==> src/rtl/hazard_ctrl_pkg.sv <==
// hazard_ctrl_pkg: shared definitions for the pipeline hazard/interrupt sequencer.
//   - PCSrc encodings seen on the ID and EX stage PC-source fields
//   - FSM state encoding
//   - is_jump(): decodes the unconditional-redirect PCSrc values
package hazard_ctrl_pkg;

  localparam logic [2:0] PCSRC_NEXT = 3'd0;  // PC+4
  localparam logic [2:0] PCSRC_BR   = 3'd1;  // conditional branch
  localparam logic [2:0] PCSRC_J    = 3'd2;  // J / JAL
  localparam logic [2:0] PCSRC_JR   = 3'd3;  // JR / JALR
  localparam logic [2:0] PCSRC_IRQ  = 3'd4;  // interrupt vector

  typedef enum logic [2:0] {
    ST_RUN        = 3'd0,
    ST_STALL      = 3'd1,
    ST_IRQ_WAIT   = 3'd2,
    ST_IRQ_TAKE   = 3'd3,
    ST_IRQ_MASKED = 3'd4
  } state_t;

  // True for the PC sources that redirect fetch unconditionally from ID.
  function automatic logic is_jump(input logic [2:0] pcsrc);
    return (pcsrc == PCSRC_J) || (pcsrc == PCSRC_JR);
  endfunction

endpackage

==> src/rtl/hazard_ctrl_load_use.sv <==
// load_use_detect: combinational load-use hazard detector.
//   mem_rd : instruction in EX is a load
//   rt_ex  : destination register of the load in EX
//   rs_id  : first source register of the instruction in ID
//   rt_id  : second source register of the instruction in ID
//   lu     : ID consumes the load result before it is available
module load_use_detect
  import hazard_ctrl_pkg::*;
(
  input  logic       mem_rd,
  input  logic [4:0] rt_ex,
  input  logic [4:0] rs_id,
  input  logic [4:0] rt_id,
  output logic       lu
);

  // $zero never carries a real dependency, so a load targeting r0 never stalls.
  assign lu = mem_rd && (rt_ex != 5'd0) && ((rt_ex == rs_id) || (rt_ex == rt_id));

endmodule

==> src/rtl/hazard_ctrl.sv <==
// hazard_ctrl: pipeline hazard and interrupt sequencer for the five-stage core.
//   Parameter STALL_CYCLES : bubbles inserted per load-use hazard (1..7)
//   clk, reset             : rising-edge clock, asynchronous active-low reset
//   Rs_IF_ID, Rt_IF_ID     : source registers of the instruction in ID
//   Rt_ID_EX, MemRd_ID_EX  : destination / load flag of the instruction in EX
//   PCSrc_ID, PCSrc_ID_EX  : PC source of the instructions in ID and EX
//   branch_taken_EX        : branch condition evaluated true in EX
//   irq, irq_clear         : interrupt request level, ERET re-enable pulse
//   PC_write, IF_ID_write  : register enables
//   IF_ID_flush, ID_EX_flush : pipeline register clears
//   irq_take               : select interrupt vector and latch EPC
//   busy                   : sequencer is not in RUN
module hazard_ctrl
  import hazard_ctrl_pkg::*;
#(
  parameter int unsigned STALL_CYCLES = 1
) (
  input  logic       clk,
  input  logic       reset,
  input  logic [4:0] Rs_IF_ID,
  input  logic [4:0] Rt_IF_ID,
  input  logic [4:0] Rt_ID_EX,
  input  logic       MemRd_ID_EX,
  input  logic [2:0] PCSrc_ID,
  input  logic [2:0] PCSrc_ID_EX,
  input  logic       branch_taken_EX,
  input  logic       irq,
  input  logic       irq_clear,
  output logic       PC_write,
  output logic       IF_ID_write,
  output logic       IF_ID_flush,
  output logic       ID_EX_flush,
  output logic       irq_take,
  output logic       busy
);

  localparam logic [2:0] STALL_RELOAD = 3'(STALL_CYCLES - 1);
  localparam logic       STALL_MULTI  = (STALL_CYCLES > 1);

  state_t     state_r;
  state_t     state_nxt_s;
  logic [2:0] cnt_r;
  logic [2:0] cnt_nxt_s;
  logic       lu_s;
  logic       br_s;
  logic       jp_s;
  logic       stall_s;
  logic       take_ok_s;

  load_use_detect u_lu (
    .mem_rd (MemRd_ID_EX),
    .rt_ex  (Rt_ID_EX),
    .rs_id  (Rs_IF_ID),
    .rt_id  (Rt_IF_ID),
    .lu     (lu_s)
  );

  assign br_s    = (PCSrc_ID_EX == PCSRC_BR) && branch_taken_EX;
  assign jp_s    = is_jump(PCSrc_ID);
  // A non-zero counter means extra bubbles are still owed, in any state.
  assign stall_s = (cnt_r != 3'd0);
  // Take only on a clean boundary so EPC never lands in a branch/jump shadow.
  assign take_ok_s = irq && (PCSrc_ID_EX == PCSRC_NEXT) && !br_s && !lu_s
                     && !jp_s && !stall_s;

  // Next-state and stall-counter decode.
  always_comb begin
    state_nxt_s = state_r;
    cnt_nxt_s   = cnt_r;
    if (br_s) begin
      // The redirect squashes whatever was stalled; a pending interrupt survives.
      cnt_nxt_s = 3'd0;
      case (state_r)
        ST_RUN:        state_nxt_s = irq ? ST_IRQ_WAIT : ST_RUN;
        ST_STALL:      state_nxt_s = ST_RUN;
        ST_IRQ_WAIT:   state_nxt_s = irq ? ST_IRQ_WAIT : ST_RUN;
        ST_IRQ_TAKE:   state_nxt_s = ST_IRQ_WAIT;
        ST_IRQ_MASKED: state_nxt_s = irq_clear ? ST_RUN : ST_IRQ_MASKED;
        default:       state_nxt_s = ST_RUN;
      endcase
    end else if (state_r == ST_IRQ_TAKE) begin
      cnt_nxt_s   = 3'd0;
      state_nxt_s = ST_IRQ_MASKED;
    end else begin
      if (stall_s) begin
        cnt_nxt_s = cnt_r - 3'd1;
      end else if (lu_s && STALL_MULTI) begin
        cnt_nxt_s = STALL_RELOAD;
      end else begin
        cnt_nxt_s = 3'd0;
      end
      case (state_r)
        ST_RUN: begin
          if (lu_s && STALL_MULTI) begin
            state_nxt_s = ST_STALL;
          end else if (irq) begin
            state_nxt_s = ST_IRQ_WAIT;
          end else begin
            state_nxt_s = ST_RUN;
          end
        end
        ST_STALL: state_nxt_s = (cnt_nxt_s == 3'd0) ? ST_RUN : ST_STALL;
        ST_IRQ_WAIT: begin
          // Leaving the interrupt path mid-stall must still finish the bubbles.
          if (!irq) begin
            state_nxt_s = (cnt_nxt_s != 3'd0) ? ST_STALL : ST_RUN;
          end else if (take_ok_s) begin
            state_nxt_s = ST_IRQ_TAKE;
          end else begin
            state_nxt_s = ST_IRQ_WAIT;
          end
        end
        ST_IRQ_MASKED: begin
          if (irq_clear) begin
            state_nxt_s = (cnt_nxt_s != 3'd0) ? ST_STALL : ST_RUN;
          end else begin
            state_nxt_s = ST_IRQ_MASKED;
          end
        end
        default: begin
          state_nxt_s = ST_RUN;
          cnt_nxt_s   = 3'd0;
        end
      endcase
    end
  end

  // State and stall-counter registers.
  always_ff @(posedge clk or negedge reset) begin
    if (!reset) begin
      state_r <= ST_RUN;
      cnt_r   <= 3'd0;
    end else begin
      state_r <= state_nxt_s;
      cnt_r   <= cnt_nxt_s;
    end
  end

  // Zero-latency pipeline control decode in priority order br > take > stall > jump.
  always_comb begin
    PC_write    = 1'b1;
    IF_ID_write = 1'b1;
    IF_ID_flush = 1'b0;
    ID_EX_flush = 1'b0;
    irq_take    = 1'b0;
    if (!reset) begin
      // Defaults are forced while reset is held, whatever the inputs show.
      irq_take = 1'b0;
    end else if (br_s) begin
      IF_ID_flush = 1'b1;
      ID_EX_flush = 1'b1;
    end else if (state_r == ST_IRQ_TAKE) begin
      irq_take    = 1'b1;
      IF_ID_flush = 1'b1;
      ID_EX_flush = 1'b1;
    end else if (stall_s || lu_s) begin
      PC_write    = 1'b0;
      IF_ID_write = 1'b0;
      ID_EX_flush = 1'b1;
    end else if (jp_s) begin
      IF_ID_flush = 1'b1;
    end else begin
      irq_take = 1'b0;
    end
  end

  assign busy = (state_r != ST_RUN);

endmodule

==> config.mk <==
export PLATFORM = asap7
export DESIGN_NAME = hazard_ctrl
export DESIGN_NICKNAME = d
export VERILOG_FILES = /design/src/rtl/hazard_ctrl_pkg.sv /design/src/rtl/hazard_ctrl_load_use.sv /design/src/rtl/hazard_ctrl.sv
export SDC_FILE = /design/constraint.sdc
export NUM_CORES = 1
export LEC_CHECK = 0
export BUFFER_PORTS_ARGS = -buffer_cell BUFx2_ASAP7_75t_R
export CAP_MARGIN = 5
export CORE_MARGIN = 2.5
export CORE_UTILIZATION = 41
export CORNER = BC
export CTS_CLUSTER_DIAMETER = 15
export DETAILED_ROUTE_END_ITERATION = 6
export PLACE_DENSITY = 0.75
export RECOVER_POWER = 50
export SETUP_SLACK_MARGIN = 40.0
export SYNTH_ARGS = -nofsm -noshare
export SYNTH_HDL_FRONTEND = slang
export SYNTH_HIERARCHICAL = 1
export SYNTH_MINIMUM_KEEP_SIZE = 0
export SYNTH_SLANG_ARGS = --single-unit
==> constraint.sdc <==
# times in ps, capacitances in fF
create_clock -name clk -period 140 [get_ports clk]
set_input_delay 7 -clock clk [delete_from_list [all_inputs] [get_ports clk]]
set_output_delay 7 -clock clk [all_outputs]
set_load 0.5 [all_outputs]
==> asap7_excerpts/config.mk <==
# Some lines of asap7/config.mk
# A value set with ?= is a default, which the design's own settings replace.
export DONT_USE_CELLS          = *x1p*_ASAP7* *xp*_ASAP7*
export DONT_USE_CELLS          += SDF* ICG*
export PLACE_DENSITY ?= 0.60
export MIN_ROUTING_LAYER       ?= M2
export MIN_CLK_ROUTING_LAYER   ?= M4
export MAX_ROUTING_LAYER       ?= M7
==> asap7_excerpts/tech.lef <==
# Some lines of asap7/lef/asap7_tech_1x_201209.lef
LAYER M1
  TYPE ROUTING ;
  DIRECTION VERTICAL ;
  PITCH 0.036 ;
  WIDTH 0.018 ;
END M1
LAYER M2
  TYPE ROUTING ;
  DIRECTION HORIZONTAL ;
  WIDTH 0.018 ;
  PITCH 0.045 0.036 ;
END M2
LAYER M3
  TYPE ROUTING ;
  DIRECTION VERTICAL ;
  PITCH 0.036 ;
  WIDTH 0.018 ;
END M3
LAYER M4
  TYPE ROUTING ;
  DIRECTION HORIZONTAL ;
  PITCH 0.048 ;
  WIDTH 0.024 ;
END M4
LAYER M5
  TYPE ROUTING ;
  DIRECTION VERTICAL ;
  PITCH 0.048 ;
  WIDTH 0.024 ;
END M5
LAYER M6
  TYPE ROUTING ;
  DIRECTION HORIZONTAL ;
  PITCH 0.064 ;
  WIDTH 0.032 ;
END M6
LAYER M7
  TYPE ROUTING ;
  DIRECTION VERTICAL ;
  PITCH 0.064 ;
  WIDTH 0.032 ;
  TYPE ROUTING ;
  DIRECTION VERTICAL ;
END M7
# Some lines of asap7/lef/asap7sc7p5t_28_R_1x_220121a.lef
SITE asap7sc7p5t
  CLASS CORE ;
  SIZE 0.054 BY 0.270 ;
END asap7sc7p5t
==> asap7_excerpts/setRC.tcl <==
# Some lines of asap7/setRC.tcl
# kohm/um and fF/um, for estimates until the routed wires are extracted.
set_layer_rc -layer M2 -resistance 4.62311E-02 -capacitance 1.84542E-01
set_layer_rc -layer M3 -resistance 3.63251E-02 -capacitance 1.53955E-01
set_layer_rc -layer M4 -resistance 2.03083E-02 -capacitance 1.89434E-01
set_layer_rc -layer M5 -resistance 1.93005E-02 -capacitance 1.71593E-01
set_layer_rc -layer M6 -resistance 1.18619E-02 -capacitance 1.76146E-01
set_layer_rc -layer M7 -resistance 1.25311E-02 -capacitance 1.47030E-01
set_wire_rc -signal -resistance 3.23151E-02 -capacitance 1.73323E-01
set_wire_rc -clock -resistance 5.13971E-02 -capacitance 1.44549E-01
==> asap7_excerpts/cells.lib <==
/* Excerpt of the cell library that the flow read, with its values unchanged. It holds, for a
   selection of cell families, the type with the most total area after synthesis (run 1). It also
   covers part of the worst setup path after synthesis (run 1). Some of that path's arcs have their
   delay table, with only the index points near the path's slews and loads. Where several tables fit
   an arc's edges, the slowest sets its delay; tables that set no delay on this path are left out.
   Further tables are examples, with their first few index points only. All files have the units and
   conditions of the first. Other cells, attributes and tables are omitted. */
/* asap7/lib/NLDM/asap7sc7p5t_AO_RVT_FF_nldm_211120.lib.gz */
library (asap7sc7p5t_AO_RVT_FF_nldm_211120) {
  delay_model : table_lookup;
  capacitive_load_unit (1,ff);
  leakage_power_unit : "1pW";
  time_unit : "1ps";
  voltage_unit : "1V";
  nom_temperature : 0;
  nom_voltage : 0.77;
  operating_conditions (PVT_0P77V_0C) {
    process : 1;
    temperature : 0;
    voltage : 0.77;
  }
  lu_table_template (delay_template_7x7_x1) {
    variable_1 : input_net_transition;
    variable_2 : total_output_net_capacitance;
  }
  cell (AO32x2_ASAP7_75t_R) {
    area : 0.13122;
    pin (Y) {
      direction : output;
      function : "(A1 * A2 * A3) + (B1 * B2)";
      max_capacitance : 92.16;
      timing () {
        related_pin : "B2";
        timing_sense : positive_unate;
        timing_type : combinational;
        when : "(A1 * A2 * !A3 * B1)";
        cell_rise (delay_template_7x7_x1) {
          index_1 ("5, 10, 20");
          index_2 ("1.44, 2.88");
          values ( \
            "20.7584, 23.8687", \
            "21.7039, 24.8065", \
            "23.6412, 26.727" \
          );
        }
      }
    }
    pin (A1) {
      direction : input;
      capacitance : 0.561922;
    }
    pin (A2) {
      direction : input;
      capacitance : 0.469544;
    }
    pin (A3) {
      direction : input;
      capacitance : 0.517215;
    }
    pin (B1) {
      direction : input;
      capacitance : 0.487359;
    }
    pin (B2) {
      direction : input;
      capacitance : 0.443631;
    }
  }
}
/* asap7/lib/NLDM/asap7sc7p5t_INVBUF_RVT_FF_nldm_220122.lib.gz */
library (asap7sc7p5t_INVBUF_RVT_FF_nldm_211120) {
  lu_table_template (delay_template_7x7_x1) {
    variable_1 : input_net_transition;
    variable_2 : total_output_net_capacitance;
  }
  cell (INVx1_ASAP7_75t_R) {
    area : 0.04374;
    pin (Y) {
      direction : output;
      function : "!A";
      max_capacitance : 46.08;
      timing () {
        related_pin : "A";
        timing_sense : negative_unate;
        timing_type : combinational;
        cell_rise (delay_template_7x7_x1) {
          index_1 ("5, 10, 20");
          index_2 ("0.72, 1.44");
          values ( \
            "5.14806, 7.10554", \
            "6.61307, 8.77241", \
            "8.68634, 11.5546" \
          );
        }
      }
    }
    pin (A) {
      direction : input;
      capacitance : 0.683716;
    }
  }
}
/* asap7/lib/NLDM/asap7sc7p5t_OA_RVT_FF_nldm_211120.lib.gz */
library (asap7sc7p5t_OA_RVT_FF_nldm_211120) {
  lu_table_template (delay_template_7x7_x1) {
    variable_1 : input_net_transition;
    variable_2 : total_output_net_capacitance;
  }
  cell (OA211x2_ASAP7_75t_R) {
    area : 0.11664;
    pin (Y) {
      direction : output;
      function : "(A1 * B * C) + (A2 * B * C)";
      max_capacitance : 92.16;
      timing () {
        related_pin : "A2";
        timing_sense : positive_unate;
        timing_type : combinational;
        cell_fall (delay_template_7x7_x1) {
          index_1 ("5, 10, 20");
          index_2 ("1.44, 2.88");
          values ( \
            "22.2619, 25.0591", \
            "23.5575, 26.3436", \
            "26.6167, 29.4031" \
          );
        }
      }
    }
    pin (A1) {
      direction : input;
      capacitance : 0.541166;
    }
    pin (A2) {
      direction : input;
      capacitance : 0.570419;
    }
    pin (B) {
      direction : input;
      capacitance : 0.437017;
    }
    pin (C) {
      direction : input;
      capacitance : 0.447261;
    }
  }
  cell (OA21x2_ASAP7_75t_R) {
    area : 0.10206;
    pin (Y) {
      direction : output;
      function : "(A1 * B) + (A2 * B)";
      max_capacitance : 92.16;
      timing () {
        related_pin : "B";
        timing_sense : positive_unate;
        timing_type : combinational;
        when : "(A1 * !A2)";
        cell_rise (delay_template_7x7_x1) {
          index_1 ("10, 20, 40, 80");
          index_2 ("1.44, 2.88");
          values ( \
            "17.1387, 19.688", \
            "18.9316, 21.4773", \
            "21.713, 24.3251", \
            "25.7161, 28.3808" \
          );
        }
      }
    }
    pin (A1) {
      direction : input;
      capacitance : 0.618357;
    }
    pin (A2) {
      direction : input;
      capacitance : 0.64849;
    }
    pin (B) {
      direction : input;
      capacitance : 0.636321;
    }
  }
}
/* asap7/lib/NLDM/asap7sc7p5t_SIMPLE_RVT_FF_nldm_211120.lib.gz */
library (asap7sc7p5t_SIMPLE_RVT_FF_nldm_250407) {
  lu_table_template (delay_template_7x7) {
    variable_1 : input_net_transition;
    variable_2 : total_output_net_capacitance;
  }
  cell (AND3x1_ASAP7_75t_R) {
    area : 0.08748;
    cell_leakage_power : 64.4823;
    leakage_power () {
      value : 64.4823;
    }
    pin (Y) {
      direction : output;
      function : "(A * B * C)";
      max_capacitance : 46.08;
    }
    pin (A) {
      direction : input;
      capacitance : 0.653322;
    }
    pin (B) {
      direction : input;
      capacitance : 0.612447;
    }
    pin (C) {
      direction : input;
      capacitance : 0.645417;
    }
  }
  cell (AND4x1_ASAP7_75t_R) {
    area : 0.10206;
    pin (Y) {
      direction : output;
      function : "(A * B * C * D)";
      max_capacitance : 46.08;
      timing () {
        related_pin : "A";
        timing_sense : positive_unate;
        timing_type : combinational;
        cell_rise (delay_template_7x7) {
          index_1 ("5, 10, 20");
          index_2 ("0.72, 1.44, 2.88, 5.76");
          values ( \
            "19.0343, 21.9196, 26.763, 35.1599", \
            "20.1919, 23.0759, 27.9072, 36.3079", \
            "22.7831, 25.654, 30.4707, 38.8797" \
          );
        }
      }
    }
    pin (A) {
      direction : input;
      capacitance : 0.65759;
    }
    pin (B) {
      direction : input;
      capacitance : 0.613859;
    }
    pin (C) {
      direction : input;
      capacitance : 0.612111;
    }
    pin (D) {
      direction : input;
      capacitance : 0.630056;
    }
  }
  cell (AND5x1_ASAP7_75t_R) {
    area : 0.11664;
    pin (Y) {
      direction : output;
      function : "(A * B * C * D * E)";
      max_capacitance : 368.64;
      timing () {
        related_pin : "E";
        timing_sense : positive_unate;
        timing_type : combinational;
        cell_fall (delay_template_7x7) {
          index_1 ("5, 10, 20");
          index_2 ("5.76, 11.52");
          values ( \
            "28.9746, 42.4572", \
            "30.6769, 44.174", \
            "34.0795, 47.5632" \
          );
        }
      }
    }
    pin (A) {
      direction : input;
      capacitance : 0.565781;
    }
    pin (B) {
      direction : input;
      capacitance : 0.521039;
    }
    pin (C) {
      direction : input;
      capacitance : 0.519626;
    }
    pin (D) {
      direction : input;
      capacitance : 0.519304;
    }
    pin (E) {
      direction : input;
      capacitance : 0.560405;
    }
  }
  cell (XNOR2x2_ASAP7_75t_R) {
    area : 0.16038;
    cell_leakage_power : 154.365;
    leakage_power () {
      value : 154.365;
    }
    pin (Y) {
      direction : output;
      function : "(A * B) + (!A * !B)";
      max_capacitance : 92.16;
      timing () {
        related_pin : "B";
        timing_sense : negative_unate;
        timing_type : combinational;
        when : "!A";
        cell_fall (delay_template_7x7) {
          index_1 ("5, 10");
          index_2 ("1.44, 2.88, 5.76");
          values ( \
            "24.56, 27.1547, 31.4057", \
            "25.7601, 28.3497, 32.6001" \
          );
        }
      }
    }
    pin (A) {
      direction : input;
      capacitance : 1.08224;
    }
    pin (B) {
      direction : input;
      capacitance : 1.01434;
    }
  }
}
/* asap7/lib/NLDM/asap7sc7p5t_SEQ_RVT_FF_nldm_220123.lib */
library (asap7sc7p5t_SEQ_RVT_FF_nldm_220123) {
  power_lut_template (passive_power_template_7x1) {
    variable_1 : input_transition_time;
  }
  cell (DFFASRHQNx1_ASAP7_75t_R) {
    area : 0.37908;
    leakage_power () {
      value : 190.671;
    }
    pin (QN) {
      direction : output;
      function : "IQN";
      max_capacitance : 46.08;
    }
    pin (CLK) {
      direction : input;
      capacitance : 0.503152;
      internal_power () {
        when : "(!D * !RESETN * !SETN * !QN)";
        rise_power (passive_power_template_7x1) {
          index_1 ("5, 10, 20");
          values ( \
            "0.3345, 0.32966, 0.324972" \
          );
        }
      }
    }
    pin (D) {
      direction : input;
      capacitance : 0.623429;
    }
    pin (RESETN) {
      direction : input;
      capacitance : 0.802909;
    }
    pin (SETN) {
      direction : input;
      capacitance : 1.16446;
    }
    ff (IQN,IQNN) {
      clear : "!SETN";
      clocked_on : "CLK";
      next_state : "!D";
      preset : "!RESETN";
    }
  }
}
# --- Word-level counts from Yosys, hierarchy flattened ---
# Cells that the tools add are included.
word_totals:
  ff_bits: 6
  latch_bits: 0
  ramBits: 0
  mem_bits_ro: 0
  inputBits: 27
  out_inout_bits: 6
  word_cells: 69
  n_memories: 0
classes:
  addsub: 1
  multipliers: 0
  n_div: 0
  order_cmp: 0
  n_eq_ne: 9
  shift: 0
  mux: 33
  bitwise: 0
  n_reduce_logical: 24
op_table:
  columns: ["op", "n"]
  rows:
  - ["two-way mux 3 bit", 10]
  - ["two-way mux 1 bit", 19]
  - ["== test 3 x 2 -> 1 bit (second input constant)", 4]
  - ["one-hot mux 3 bit (4 select lines)", 1]
  - ["== test 5 bit", 2]
  - ["logical NOT 3 bit", 3]
  - ["one-hot mux 3 bit (3 select lines)", 1]
  - ["nonzero test 3 bit", 3]
  - ["logical AND 1 bit", 8]
  - ["== test 3 x 1 -> 1 bit (second input constant)", 2]
  - ["nonzero test 5 bit", 1]
  - ["logical NOT 1 bit", 4]
  - ["two-way mux 2 bit", 2]
  - ["OR reduction 4 bit", 1]
  - ["== test 3 bit (second input constant)", 1]
  - ["logical OR 1 bit", 3]
  - ["subtractor 3 x 1 -> 3 bit (second input constant)", 1]
  - ["OR reduction 2 bit", 1]

# --- Logic depth before layout (Yosys ltp) ---
# Gate-level depths: netlist (run 1).
logic_depth:
  word_depth: 12
  depth_mapped: 7
  mapped_depth_nobuf: 7

# --- By module ---
# Netlist (run 1), hierarchy kept.
by_module_without_submodules:
  columns: ["mod", "instances", "cells_each", "area_each_um2", "seq_area_each_um2"]
  rows:
  - ["hazard_ctrl", 1, 53, 6.226, 2.274]
  - ["load_use_detect", 1, 14, 2.085, 0.000]

# --- Least setup slack after synthesis (run 1) ---
# Ideal clock, no wire load.
synth_path:
  path_type: "input-to-reg"
  from: "in Rs_IF_ID[0]"
  to: "reg state_r[0]"
  setup_time_ps: 14.8
  arrival_time_ps: 136.2
  required_time_ps: 125.2
  path_slack_ps: -11.0
  cell_stages: 7
  path_buffers: 0
  cell_sequence: "XNOR2x2 -> AND5x1 -> OA211x2 -> INVx1 -> AND4x1 -> OA21x2 -> AO32x2"
synth_between:
  elab_chain_cells: 12
synth_lines:
  columns: ["item", "line", "source"]
  rows:
  - ["start, declared", "hazard_ctrl.sv:20", "input logic [4:0] Rs_IF_ID,"]
  - ["== test 5 bit", "hazard_ctrl_load_use.sv:18", "assign lu = mem_rd && (rt_ex != 5'd0) && ((rt_ex == rs_id) || (rt_ex == rt_id));"]
  - ["logical OR 1 bit", "hazard_ctrl_load_use.sv:18", null]
  - ["logical AND 1 bit", "hazard_ctrl_load_use.sv:18", null]
  - ["named net lu_s", "hazard_ctrl.sv:44", "logic lu_s;"]
  - ["logical NOT 1 bit", "hazard_ctrl.sv:63", "assign take_ok_s = irq && (PCSrc_ID_EX == PCSRC_NEXT) && !br_s && !lu_s"]
  - ["logical AND 1 bit", "hazard_ctrl.sv:63", null]
  - ["logical AND 1 bit (2 in a row)", "hazard_ctrl.sv:64", "&& !jp_s && !stall_s;"]
  - ["two-way mux 1 bit", "hazard_ctrl.sv:107", "end else if (take_ok_s) begin"]
  - ["two-way mux 2 bit", "hazard_ctrl.sv:105", "if (!irq) begin"]
  - ["one-hot mux 3 bit (4 select lines)", "hazard_ctrl.sv:92", "case (state_r)"]
  - ["two-way mux 3 bit", "hazard_ctrl.sv:81", "end else if (state_r == ST_IRQ_TAKE) begin"]
  - ["two-way mux 3 bit", "hazard_ctrl.sv:70", "if (br_s) begin"]
  - ["named net state_nxt_s[0]", "hazard_ctrl.sv:41", "state_t state_nxt_s;"]
  - ["end signal, assigned", "hazard_ctrl.sv:134", "state_r <= state_nxt_s;"]
  - ["end, declared", "hazard_ctrl.sv:40", "state_t state_r;"]
# The timed path passes the listed nets, and every way through them passes these cells.

# --- Worst setup path in the final report (run 1) ---
layout_path:
  from: "in Rt_ID_EX[0]"
  to: "out IF_ID_flush"
layout_between:
  elab_chain_cells: 8
  elab_cells_between_ends: 11
  cone_classes: "eq/ne: 2; mux: 4; reduce/logical: 5"
layout_lines:
  columns: ["item", "line", "source"]
  rows:
  - ["start, declared", "hazard_ctrl.sv:22", "input logic [4:0] Rt_ID_EX,"]
  - ["== test 5 bit or nonzero test 5 bit (tied branches)", "hazard_ctrl_load_use.sv:18", null]
  - ["logical OR 1 bit or logical AND 1 bit (tied branches)", "hazard_ctrl_load_use.sv:18", null]
  - ["logical AND 1 bit *", "hazard_ctrl_load_use.sv:18", null]
  - ["named net lu_s", "hazard_ctrl.sv:44", null]
  - ["logical OR 1 bit *", "hazard_ctrl.sv:156", "end else if (stall_s || lu_s) begin"]
  - ["two-way mux 1 bit *", "hazard_ctrl.sv:156", null]
  - ["two-way mux 1 bit *", "hazard_ctrl.sv:152", "end else if (state_r == ST_IRQ_TAKE) begin"]
  - ["two-way mux 1 bit *", "hazard_ctrl.sv:149", "end else if (br_s) begin"]
  - ["two-way mux 1 bit *", "hazard_ctrl.sv:146", "if (!reset) begin"]
  - ["end, declared", "hazard_ctrl.sv:31", "output logic IF_ID_flush,"]
# The timed path passes the listed nets; every way through them passes the cells marked *.

# --- Cells and area after synthesis (run 1), for the excerpt's cell types ---
synth_cells_by_type:
  columns: ["cell_type", "n", "total_area_um2"]
  rows:
  - ["DFFASRHQNx1", 6, 2.274]
  - ["XNOR2x2", 10, 1.604]
  - ["AND3x1", 7, 0.612]
  - ["INVx1", 12, 0.525]
  - ["AND4x1", 5, 0.510]
  - ["OA21x2", 3, 0.306]
  - ["AND5x1", 2, 0.233]
  - ["AO32x2", 1, 0.131]
  - ["OA211x2", 1, 0.117]
  - ["types not in the excerpt (16)", 20, 1.997]
  - ["all cells", 67, 8.311]

# --- Slew, load and delay along the worst setup path after synthesis (run 1) ---
# Ideal clock, no wire load.
synth_path_start:
  path_type: "input-to-reg"
  port_arrival_ps: 7.0
synth_arcs:
  columns: ["cell_type", "arc", "edge_in_out", "in_slew_ps", "load_cap_fF", "cell_delay_ps"]
  rows:
  - ["XNOR2x2", "B->Y", "rise->fall", 0.0, 0.55, 21.7]
  - ["AND5x1", "E->Y", "fall->fall", 6.4, 0.57, 17.3]
  - ["OA211x2", "A2->Y", "fall->fall", 6.3, 0.68, 21.1]
  - ["INVx1", "A->Y", "fall->rise", 9.3, 0.66, 6.2]
  - ["AND4x1", "A->Y", "rise->rise", 7.1, 2.57, 26.2]
  - ["OA21x2", "B->Y", "rise->rise", 21.6, 0.44, 17.4]
  - ["AO32x2", "B2->Y", "rise->rise", 6.1, 0.62, 19.2]
synth_path_end:
  arrival_time_ps: 136.2
  required_time_ps: 125.2
  path_slack_ps: -11.0

==> run metrics, run 1 <==
Yosys warnings=33; crit path DAT=159 ps; peak supply drop=4.24 mV; TritonCTS clock tree=built; CP Class=in2out; share of cells above drive strength 1=59.3%; Seq cells post-synth=6; clk sinks=6; Setup TNS=-152 ps; Max Slew Vio Count=0; die width=9.50 um; Worst-path clk slew=11 ps; Rel. slew slack=92.0%; # DRC=0; Final WS setup=-25.9 ps; max-cap violations=0; Hold WC Path Type=in2async; synth-to-layout area growth=70.0%; asr flop ratio synth=100%; final hold violations=0; post-DR wirelength/cell=1.76 um; First-pass DRT Iterations=2; Top FF cell, synth=DFFASRHQNx1; worst skew pair latency=27 ps; multi-input logic area=5.31 um2; number of global-route vias before repair=874; CTS root buffer=BUFx2; most frequent cell after synthesis=INVx1; top cells by count, synth=INVx1, XNOR2x2, AND3x1; violated checks=setup timing; storage element area=2.27 um2; Setup Skew=1.15 ps; depth of the CTS H-tree=1; Avg Inst Size Synth=0.124 um2; share of the synthesized area in the top cell type=27.4%; Post-DRT Antenna Nets=0; cell count after synthesis=67; status=finished with violations; placed cells=139; Leakage Power=10.5 nW; clk buf depth=2; Worst-Margin Slew=25.6 ps; final setup vio count=9; pre-CTS worst setup slack=-34.7 ps; Placement Cell Area=12.2 um2; gr usage total=3.59%; initial drt markers=16; Via-to-Cell Ratio=5.67; Critical Path Sink Type=output port; via count=867; antenna diode count=0; gpl congestion=0.493; CP Max Fanout=3; Port-buffer cells=31; die area=90.3 um2; routed wire length=269 um; Top Ports=33; non-filler instance count after layout=153; grt ovf=0; cell accounting for the most synthesized area=DFFASRHQNx1; Initial Util=46.3%; first-pass GRT wire length=401 um; HPWL Detailed=212 um; Inserted Clock Buffers=3; Achievable Freq=6.03 GHz; power density cells=12000 nW/um2; Rows=15; largest net degree at the start of global routing=8; Fill cells=85; Area contributors post-synth=DFFASRHQNx1, XNOR2x2, AND3x1; crit start category=primary input; register area share after synthesis=27.4%; crit path time final=166 ps; CP required=133 ps; fin area=14.1 um2; core area=17.9 um2; cell area after synthesis=8.31 um2; Nets=152; Die Ht=9.50 um; RSZ-0062 raised after global routing=yes; final worst path period share=118%; synth unique cells=25
path summary, 6_finish.rpt:
| path | cells after the start | endpoint | slack, ps | from |
|---|---|---|---|---|
| hold reg to reg | 2 | cnt_r[0]$_DFF_PN0_ | 61 | cnt_r[0]$_DFF_PN0_ |
| max in group asynchronous | 3 | state_r[1]$_DFF_PN0_ | 122 | reset |
| hold / removal | 3 | state_r[0]$_DFF_PN0_ | 4 | reset |
| setup / recovery | 9 | IF_ID_flush | -26 | Rt_ID_EX[0] |
| setup reg to reg | 5 | state_r[0]$_DFF_PN0_ | -9 | state_r[2]$_DFF_PN0_ |
| min in group clk | 3 | state_r[2]$_DFF_PN0_ | 4 | irq_clear |
sequential cells by signal (all words and copies together), names as in the netlist:
register	count
cnt_r	3
state_r	3
report_power, final:
part,switching (mW),internal [mW]
Sequential,0.000568,0.0390
Clock,0.0262,0.0286
Combinational,0.0257,0.0495
Total,0.0525,0.117
cells in the final DEF, fill, tap and decap left out, types with 2 or more instances in the layout:
master | netlist | layout
BUFx3 | 0 | 23
BUFx2 | 1 | 21
INVx1 | 12 | 12
XNOR2x2 | 10 | 10
AND3x1 | 7 | 7
DFFASRHQNx1 | 6 | 6
TIEHIx1 | 1 | 6
AND4x1 | 5 | 5
BUFx6f | 1 | 5
OA21x2 | 3 | 3
BUFx4f | 0 | 3
NOR2x1 | 2 | 2
AO21x1 | 2 | 2
OR3x1 | 2 | 2
AND2x2 | 2 | 2
AND5x1 | 2 | 2
cell families after synthesis:
family | synth area share, %
simple gates | 30.2
flops | 27.4
compound gates | 11.6
xor+xnor | 21.4
buf+inv | 8.95
other cells | 0.526
stage by stage:
step / util [%] / hold slack (ps) / power [mW]
after floorplan: - / -9.90 / 0.0747
after global placement: 68.0 / 12.2 / 0.102
after detailed placement: 68.0 / 12.0 / 0.103
after CTS: 77.5 / 3.35 / 0.167
after global routing: 78.8 / 4.49 / 0.175
final: 78.8 / 4.08 / 0.170
worst max-delay path: stages:
cell and delay [ps]:
BUFx12f 10, XNOR2x2 24, AND5x1 18, OA211x2 21, INVx1 6, AND4x1 26
AND3x1 20, OA21x2 15, BUFx3 11
cell type report:
type	instances	share of cell area (%)
multi-input cells	46	37.6
inverters	12	3.72
clock buffers	3	1.55
repair buffers	50	33.0
tie cells	6	1.86
well taps	30	6.19
flip-flops and latches	6	16.1
per-layer routing:
layer | GRT usage [%] | wire [um]
M7 | 0 | 0
M6 | 0 | 0
M5 | 3.21 | 41
M4 | 2.27 | 32
M3 | 6.79 | 124
M2 | 5.54 | 70
what timing repair did:
action / in CTS / in global routing
gates resized for setup: 28 / 0
cloned: 0 / 0
pin swaps: 15 / 7
hold endpoints to repair: 6 / 0
setup buffers: 7 / 2
hold buffers: 2 / 0
endpoints found under the setup margin: 12 / 12
No activity file was read; power rests on OpenSTA's default activity.
==> inputs of run 2 (changes only) <==
- CORE_MARGIN: 2.5 -> not set
==> run 2 against run 1 <==
Effect of this change:
- the flow still finishes with violations (setup timing)
- routed wire length fell by 24%
- combinational power fell by 2%
- hold slack improved by 1.3 ps
- clock power fell by 5.1%
- non-clock buffer count fell by 6
- worst setup slack got worse by 1.4 ps
- clock skew barely moved
- sequential power barely moved
- final cell count fell by 2.6%
- largest cell class unchanged
==> run metrics, run 2 (synthesis results as in run 1) <==
status=finished with violations; violated checks=setup timing; clk buf depth=2; antenna diode count=0; routed wl M4=21 um; Inserted Clock Buffers=3; Fill cells=123; first-pass GRT wire length=333 um; CTS root buffer=BUFx2; via count=813; Rel. slew slack=92.2%; HPWL Detailed=169 um; Achievable Freq=5.98 GHz; First-pass DRT Iterations=2; Post-DRT Antenna Nets=0; biggest regs=cnt_r (3), state_r (3); max-cap violations=0; M2 wire length=66 um; Die Ht=6.50 um; RSZ-0062 raised after global routing=yes; Max Slew Vio Count=0; TritonCTS clock tree=built; pre-CTS worst setup slack=-33.5 ps; grt ovf=0; gr usage total=6.15%; die area=42.3 um2; Rows=16; crit start category=primary input; Via-to-Cell Ratio=5.46; Leakage Power=9.53 nW; die width=6.50 um; CP Class=in2out; largest net degree at the start of global routing=8; most common cell after layout, fill and taps aside=BUFx2; final hold violations=0; crit path time final=167 ps; core area=19.1 um2; Top Ports=33; # DRC=0; depth of the CTS H-tree=1; clk sinks=6; post-DR wirelength/cell=1.38 um; Nets=146; Final WS setup=-27.3 ps; final setup vio count=9; Setup Skew=1.12 ps; Hold WC Path Type=in2reg; CP Max Fanout=4; final worst path period share=119%; synth-to-layout area growth=64.0%; Critical Path Sink Type=output port; WL M3=100 um; worst skew pair latency=26 ps; number of global-route vias before repair=872; CP required=133 ps; power density cells=12100 nW/um2; Initial Util=43.4%; Worst-path clk slew=9 ps; hold_ws=5.38 ps; initial drt markers=3; share of cells above drive strength 1=58.1%; Port-buffer cells=31; Worst-Margin Slew=25.0 ps; peak supply drop=5.20 mV; gpl congestion=0.483; routed wire length=205 um; most frequent cells in the layout=BUFx2, BUFx3, INVx1; crit path DAT=160 ps
-- run 2: area by class of cell --
class | instances | area, um2 | share of cell area, %
multi-input cells | 46 | 5.32 | 39.0
repair buffers | 44 | 4.10 | 30.1
flip-flops and latches | 6 | 2.27 | 16.7
well taps | 32 | 0.933 | 6.84
inverters | 12 | 0.525 | 3.85
tie cells | 6 | 0.262 | 1.93
clock buffers | 3 | 0.219 | 1.60
-- run 2: metal layers --
layer  GRT usage (%)  up-vias  share of wire (%)
M1                 -      325                  -
M7                 0        -                  0
M3              12.0       48                 49
M4              3.80       15                 10
M2              11.3      425                 32
M5              3.18        0                7.8
M6                 0        0                  0
-- run 2: path summary, 6_finish.rpt --
kind	startpoint	to	slack [ps]	depth (start not counted)
worst min-delay path	PCSrc_ID_EX[0]	state_r[1]$_DFF_PN0_	5	3
worst min register to register	cnt_r[0]$_DFF_PN0_	cnt_r[0]$_DFF_PN0_	61	2
min in group asynchronous	reset	state_r[2]$_DFF_PN0_	6	3
max in group asynchronous	reset	cnt_r[0]$_DFF_PN0_	120	3
worst max-delay path	Rs_IF_ID[0]	IF_ID_flush	-27	9
worst max register to register	state_r[1]$_DFF_PN0_	state_r[0]$_DFF_PN0_	-9	6
-- run 2: what timing repair did --
| item | CTS | global route |
|---|---|---|
| hold endpoints to repair | 6 | 0 |
| setup endpoints to repair | 12 | 12 |
| hold buffers | 2 | 0 |
| pin swaps | 19 | 4 |
| resized for setup | 26 | 2 |
| cloned | 0 | 0 |
| setup buffers | 3 | 1 |
-- run 2: stage by stage --
stage	util (%)	setup TNS (ps)	instances	instance area (um2)	power, mW
after floorplan	-	-15.3	72	8.60	0.0747
after global placement	63.6	-119	140	12.2	0.102
after detailed placement	63.6	-129	140	12.2	0.103
after CTS	70.4	-103	148	13.5	0.164
after global routing	71.3	-151	149	13.6	0.172
final	71.3	-114	149	13.6	0.166
-- run 2: where the power goes --
part	leakage (nW)	total [mW]	internal [mW]	switching, mW
clock network	0.130	0.0520	0.0285	0.0235
registers	0.616	0.0397	0.0391	0.000630
logic	8.79	0.0738	0.0486	0.0252
-- run 2: critical path: stages --
cell and delay [ps]:
BUFx3 10, XNOR2x2 23, AND5x1 18, OA211x2 21
INVx1 7, AND4x2 28, AND3x1 19, OA21x2 15
BUFx3 11
==> inputs of run 3 (changes only) <==
- PLACE_DENSITY: 0.75 -> 0.76
- SYNTH_HIERARCHICAL: 1 -> not set
- SYNTH_MINIMUM_KEEP_SIZE: 0 -> not set
==> run 3 against run 2 <==
Effect of this change:
- the run still ends with setup timing unresolved
- clock skew up 0.29 ps
- sequential power about the same
- final cell count increased by 1.3%
- critical path depth is 3 lower
- register-to-register slack lost 3 ps
- critical path type is now reg2out
- critical endpoint unchanged
==> run metrics, run 3 <==
status=finished with violations; violated checks=setup timing; CP Max Fanout=3; asr flop ratio synth=100%; WP buf/inv=3; CTS root buffer=BUFx2; Achievable Freq=6.05 GHz; Hold WC Path Type=in2async; max-cap violations=0; Setup Skew=1.42 ps; Rows=16; post-DR wirelength/cell=1.44 um; Worst-Margin Slew=43.7 ps; M3 GRT Util=13.6%; top cells by count, synth=INVx1, XOR2x2, AND3x1, DFFASRHQNx1, NAND2x1; Post-DRT Antenna Nets=0; synth unique cells=24; worst skew pair latency=27 ps; Via-to-Cell Ratio=5.75; TritonCTS clock tree=built; gr usage total=6.61%; First-pass DRT Iterations=2; non-filler instance count after layout=151; Max Slew Vio Count=0; share of the synthesized area in the top cell type=27.6%; HPWL Detailed=166 um; clk sinks=6; CP Class=reg2out; Initial Util=43.1%; final worst path period share=118%; die area=42.1 um2; Crit. path cell count=6; largest net degree at the start of global routing=9; first-pass GRT wire length=353 um; number of global-route vias before repair=875; Nets=148; total power=0.160 mW; final setup vio count=8; most frequent cells in the layout=BUFx2, BUFx3, INVx1; RSZ-0062 raised after global routing=yes; Worst-path clk slew=10 ps; most common cell after layout, fill and taps aside=BUFx2; slowest CP cell=DFFASRHQNx1; Top Ports=33; Fill cells=101; placed cells=137; Area contributors post-synth=DFFASRHQNx1, XOR2x2, AND3x1; cell count after synthesis=66; M2 wire length=69 um; M2 usage=12.5%; clk buf depth=2; Die Ht=6.49 um; WL M3=106 um; Top Usage Layer GRT=M3; Rel. slew slack=86.3%; Avg Inst Size Synth=0.125 um2; M4 GRT Util=2.60%; cell area after synthesis=8.25 um2; CP required=133 ps; depth of the CTS H-tree=1; Critical Path Max Stage Delay=44 ps; grt ovf=0; Port-buffer cells=31; Leakage Power=8.93 nW; synth-to-layout area growth=61.8%; routed wire length=218 um; via count=868; most frequent cell after synthesis=INVx1; cell accounting for the most synthesized area=DFFASRHQNx1; storage element area=2.27 um2; # DRC=0; Inserted Clock Buffers=3; pre-CTS worst setup slack=-12.8 ps; power density cells=12000 nW/um2; Top FF cell, synth=DFFASRHQNx1; CP top delay family=flip-flops; Seq cells post-synth=6; crit start category=register; crit path time final=165 ps; Final WS setup=-25.3 ps; initial drt markers=39; core area=19.1 um2; share of cells above drive strength 1=58.8%; R2R depth=7; peak supply drop=4.77 mV; register area share after synthesis=27.6%; routed wl M4=20 um; Yosys warnings=1; gpl congestion=0.493; final hold violations=0; CP cell instances=INVx1 > AND3x1 > INVx2 > NAND2x1 > AO22x2 > BUFx3; crit path DAT=158 ps; antenna diode count=0; biggest regs=cnt_r (3), state_r (3); die width=6.49 um; multi-input logic area=5.32 um2; Critical Path Sink Type=output port
-- run 3: per-stage QoR --
step | hold slack, ps | area [um2] | utilization (%) | setup TNS, ps
5_1_grt | 5.59 | 13.4 | 69.8 | -177
2_1_floorplan | -9.90 | 8.51 | - | -4.27
4_1_cts | 4.02 | 13.1 | 68.3 | -112
3_5_place_dp | 12.1 | 12.0 | 62.6 | -31.4
6_report | 4.57 | 13.4 | 69.8 | -150
3_3_place_gp | 12.1 | 12.0 | 62.6 | -30.2
-- run 3: cells by family (layout without fill, tap and decap cells) --
family | count (synthesis) | count (layout) | share of synthesized area [%]
AO/OA/AOI/OAI | 9 | 9 | 12.2
XOR/XNOR | 11 | 11 | 21.6
adder cells (fa/ha/maj) | 1 | 1 | 1.59
buffers and inverters | 14 | 62 | 8.13
AND/OR/NAND/NOR | 24 | 24 | 28.4
other | 1 | 6 | 0.530
flip-flops | 6 | 6 | 27.6
-- run 3: worst paths after layout --
kind | from | to | slack [ps]
worst max-delay path | state_r[0]$_DFF_PN0_ | IF_ID_flush | -25
worst min-delay path | reset | state_r[0]$_DFF_PN0_ | 5
worst max register to register | state_r[0]$_DFF_PN0_ | state_r[0]$_DFF_PN0_ | -13
worst min register to register | state_r[2]$_DFF_PN0_ | state_r[1]$_DFF_PN0_ | 52
max in group asynchronous | reset | cnt_r[2]$_DFF_PN0_ | 121
min in group clk | irq_clear | state_r[2]$_DFF_PN0_ | 7
-- run 3: repair_timing --
item | 4_1_cts | 5_1_grt
gates resized for setup | 8 | 2
hold buffers | 4 | 0
cloned | 0 | 0
endpoints found under the hold margin | 8 | 0
endpoints found under the setup margin | 12 | 12
setup buffers | 5 | 2
pin swaps | 6 | 3
-- run 3: report_power, final --
| part | internal [mW] | leakage [nW] | total [mW] | switching [mW] |
|---|---|---|---|---|
| clock | 0.0285 | 0.130 | 0.0524 | 0.0239 |
| combinational | 0.0422 | 8.18 | 0.0680 | 0.0258 |
| sequential | 0.0391 | 0.616 | 0.0397 | 0.000649 |
| total | 0.110 | 8.93 | 0.160 | 0.0504 |
-- run 3: layer usage --
layer	up-vias	part of all wire, %
M1	329	-
M2	426	32
M3	77	49
M4	36	9.2
M5	0	10
M6	0	0
M7	-	0
-- run 3: cell type report --
type / count / area share [%]
tie cells: 6 / 1.97
flip-flops and latches: 6 / 17.0
clock buffers: 3 / 1.64
well taps: 32 / 6.99
repair buffers: 47 / 28.4
multi-input cells: 45 / 39.8
inverters: 12 / 4.15
-- run 3: tightest hold or removal path, delay by kind of cell --
kind / cells / cell delay, ps
buf+inv: 3 / 46
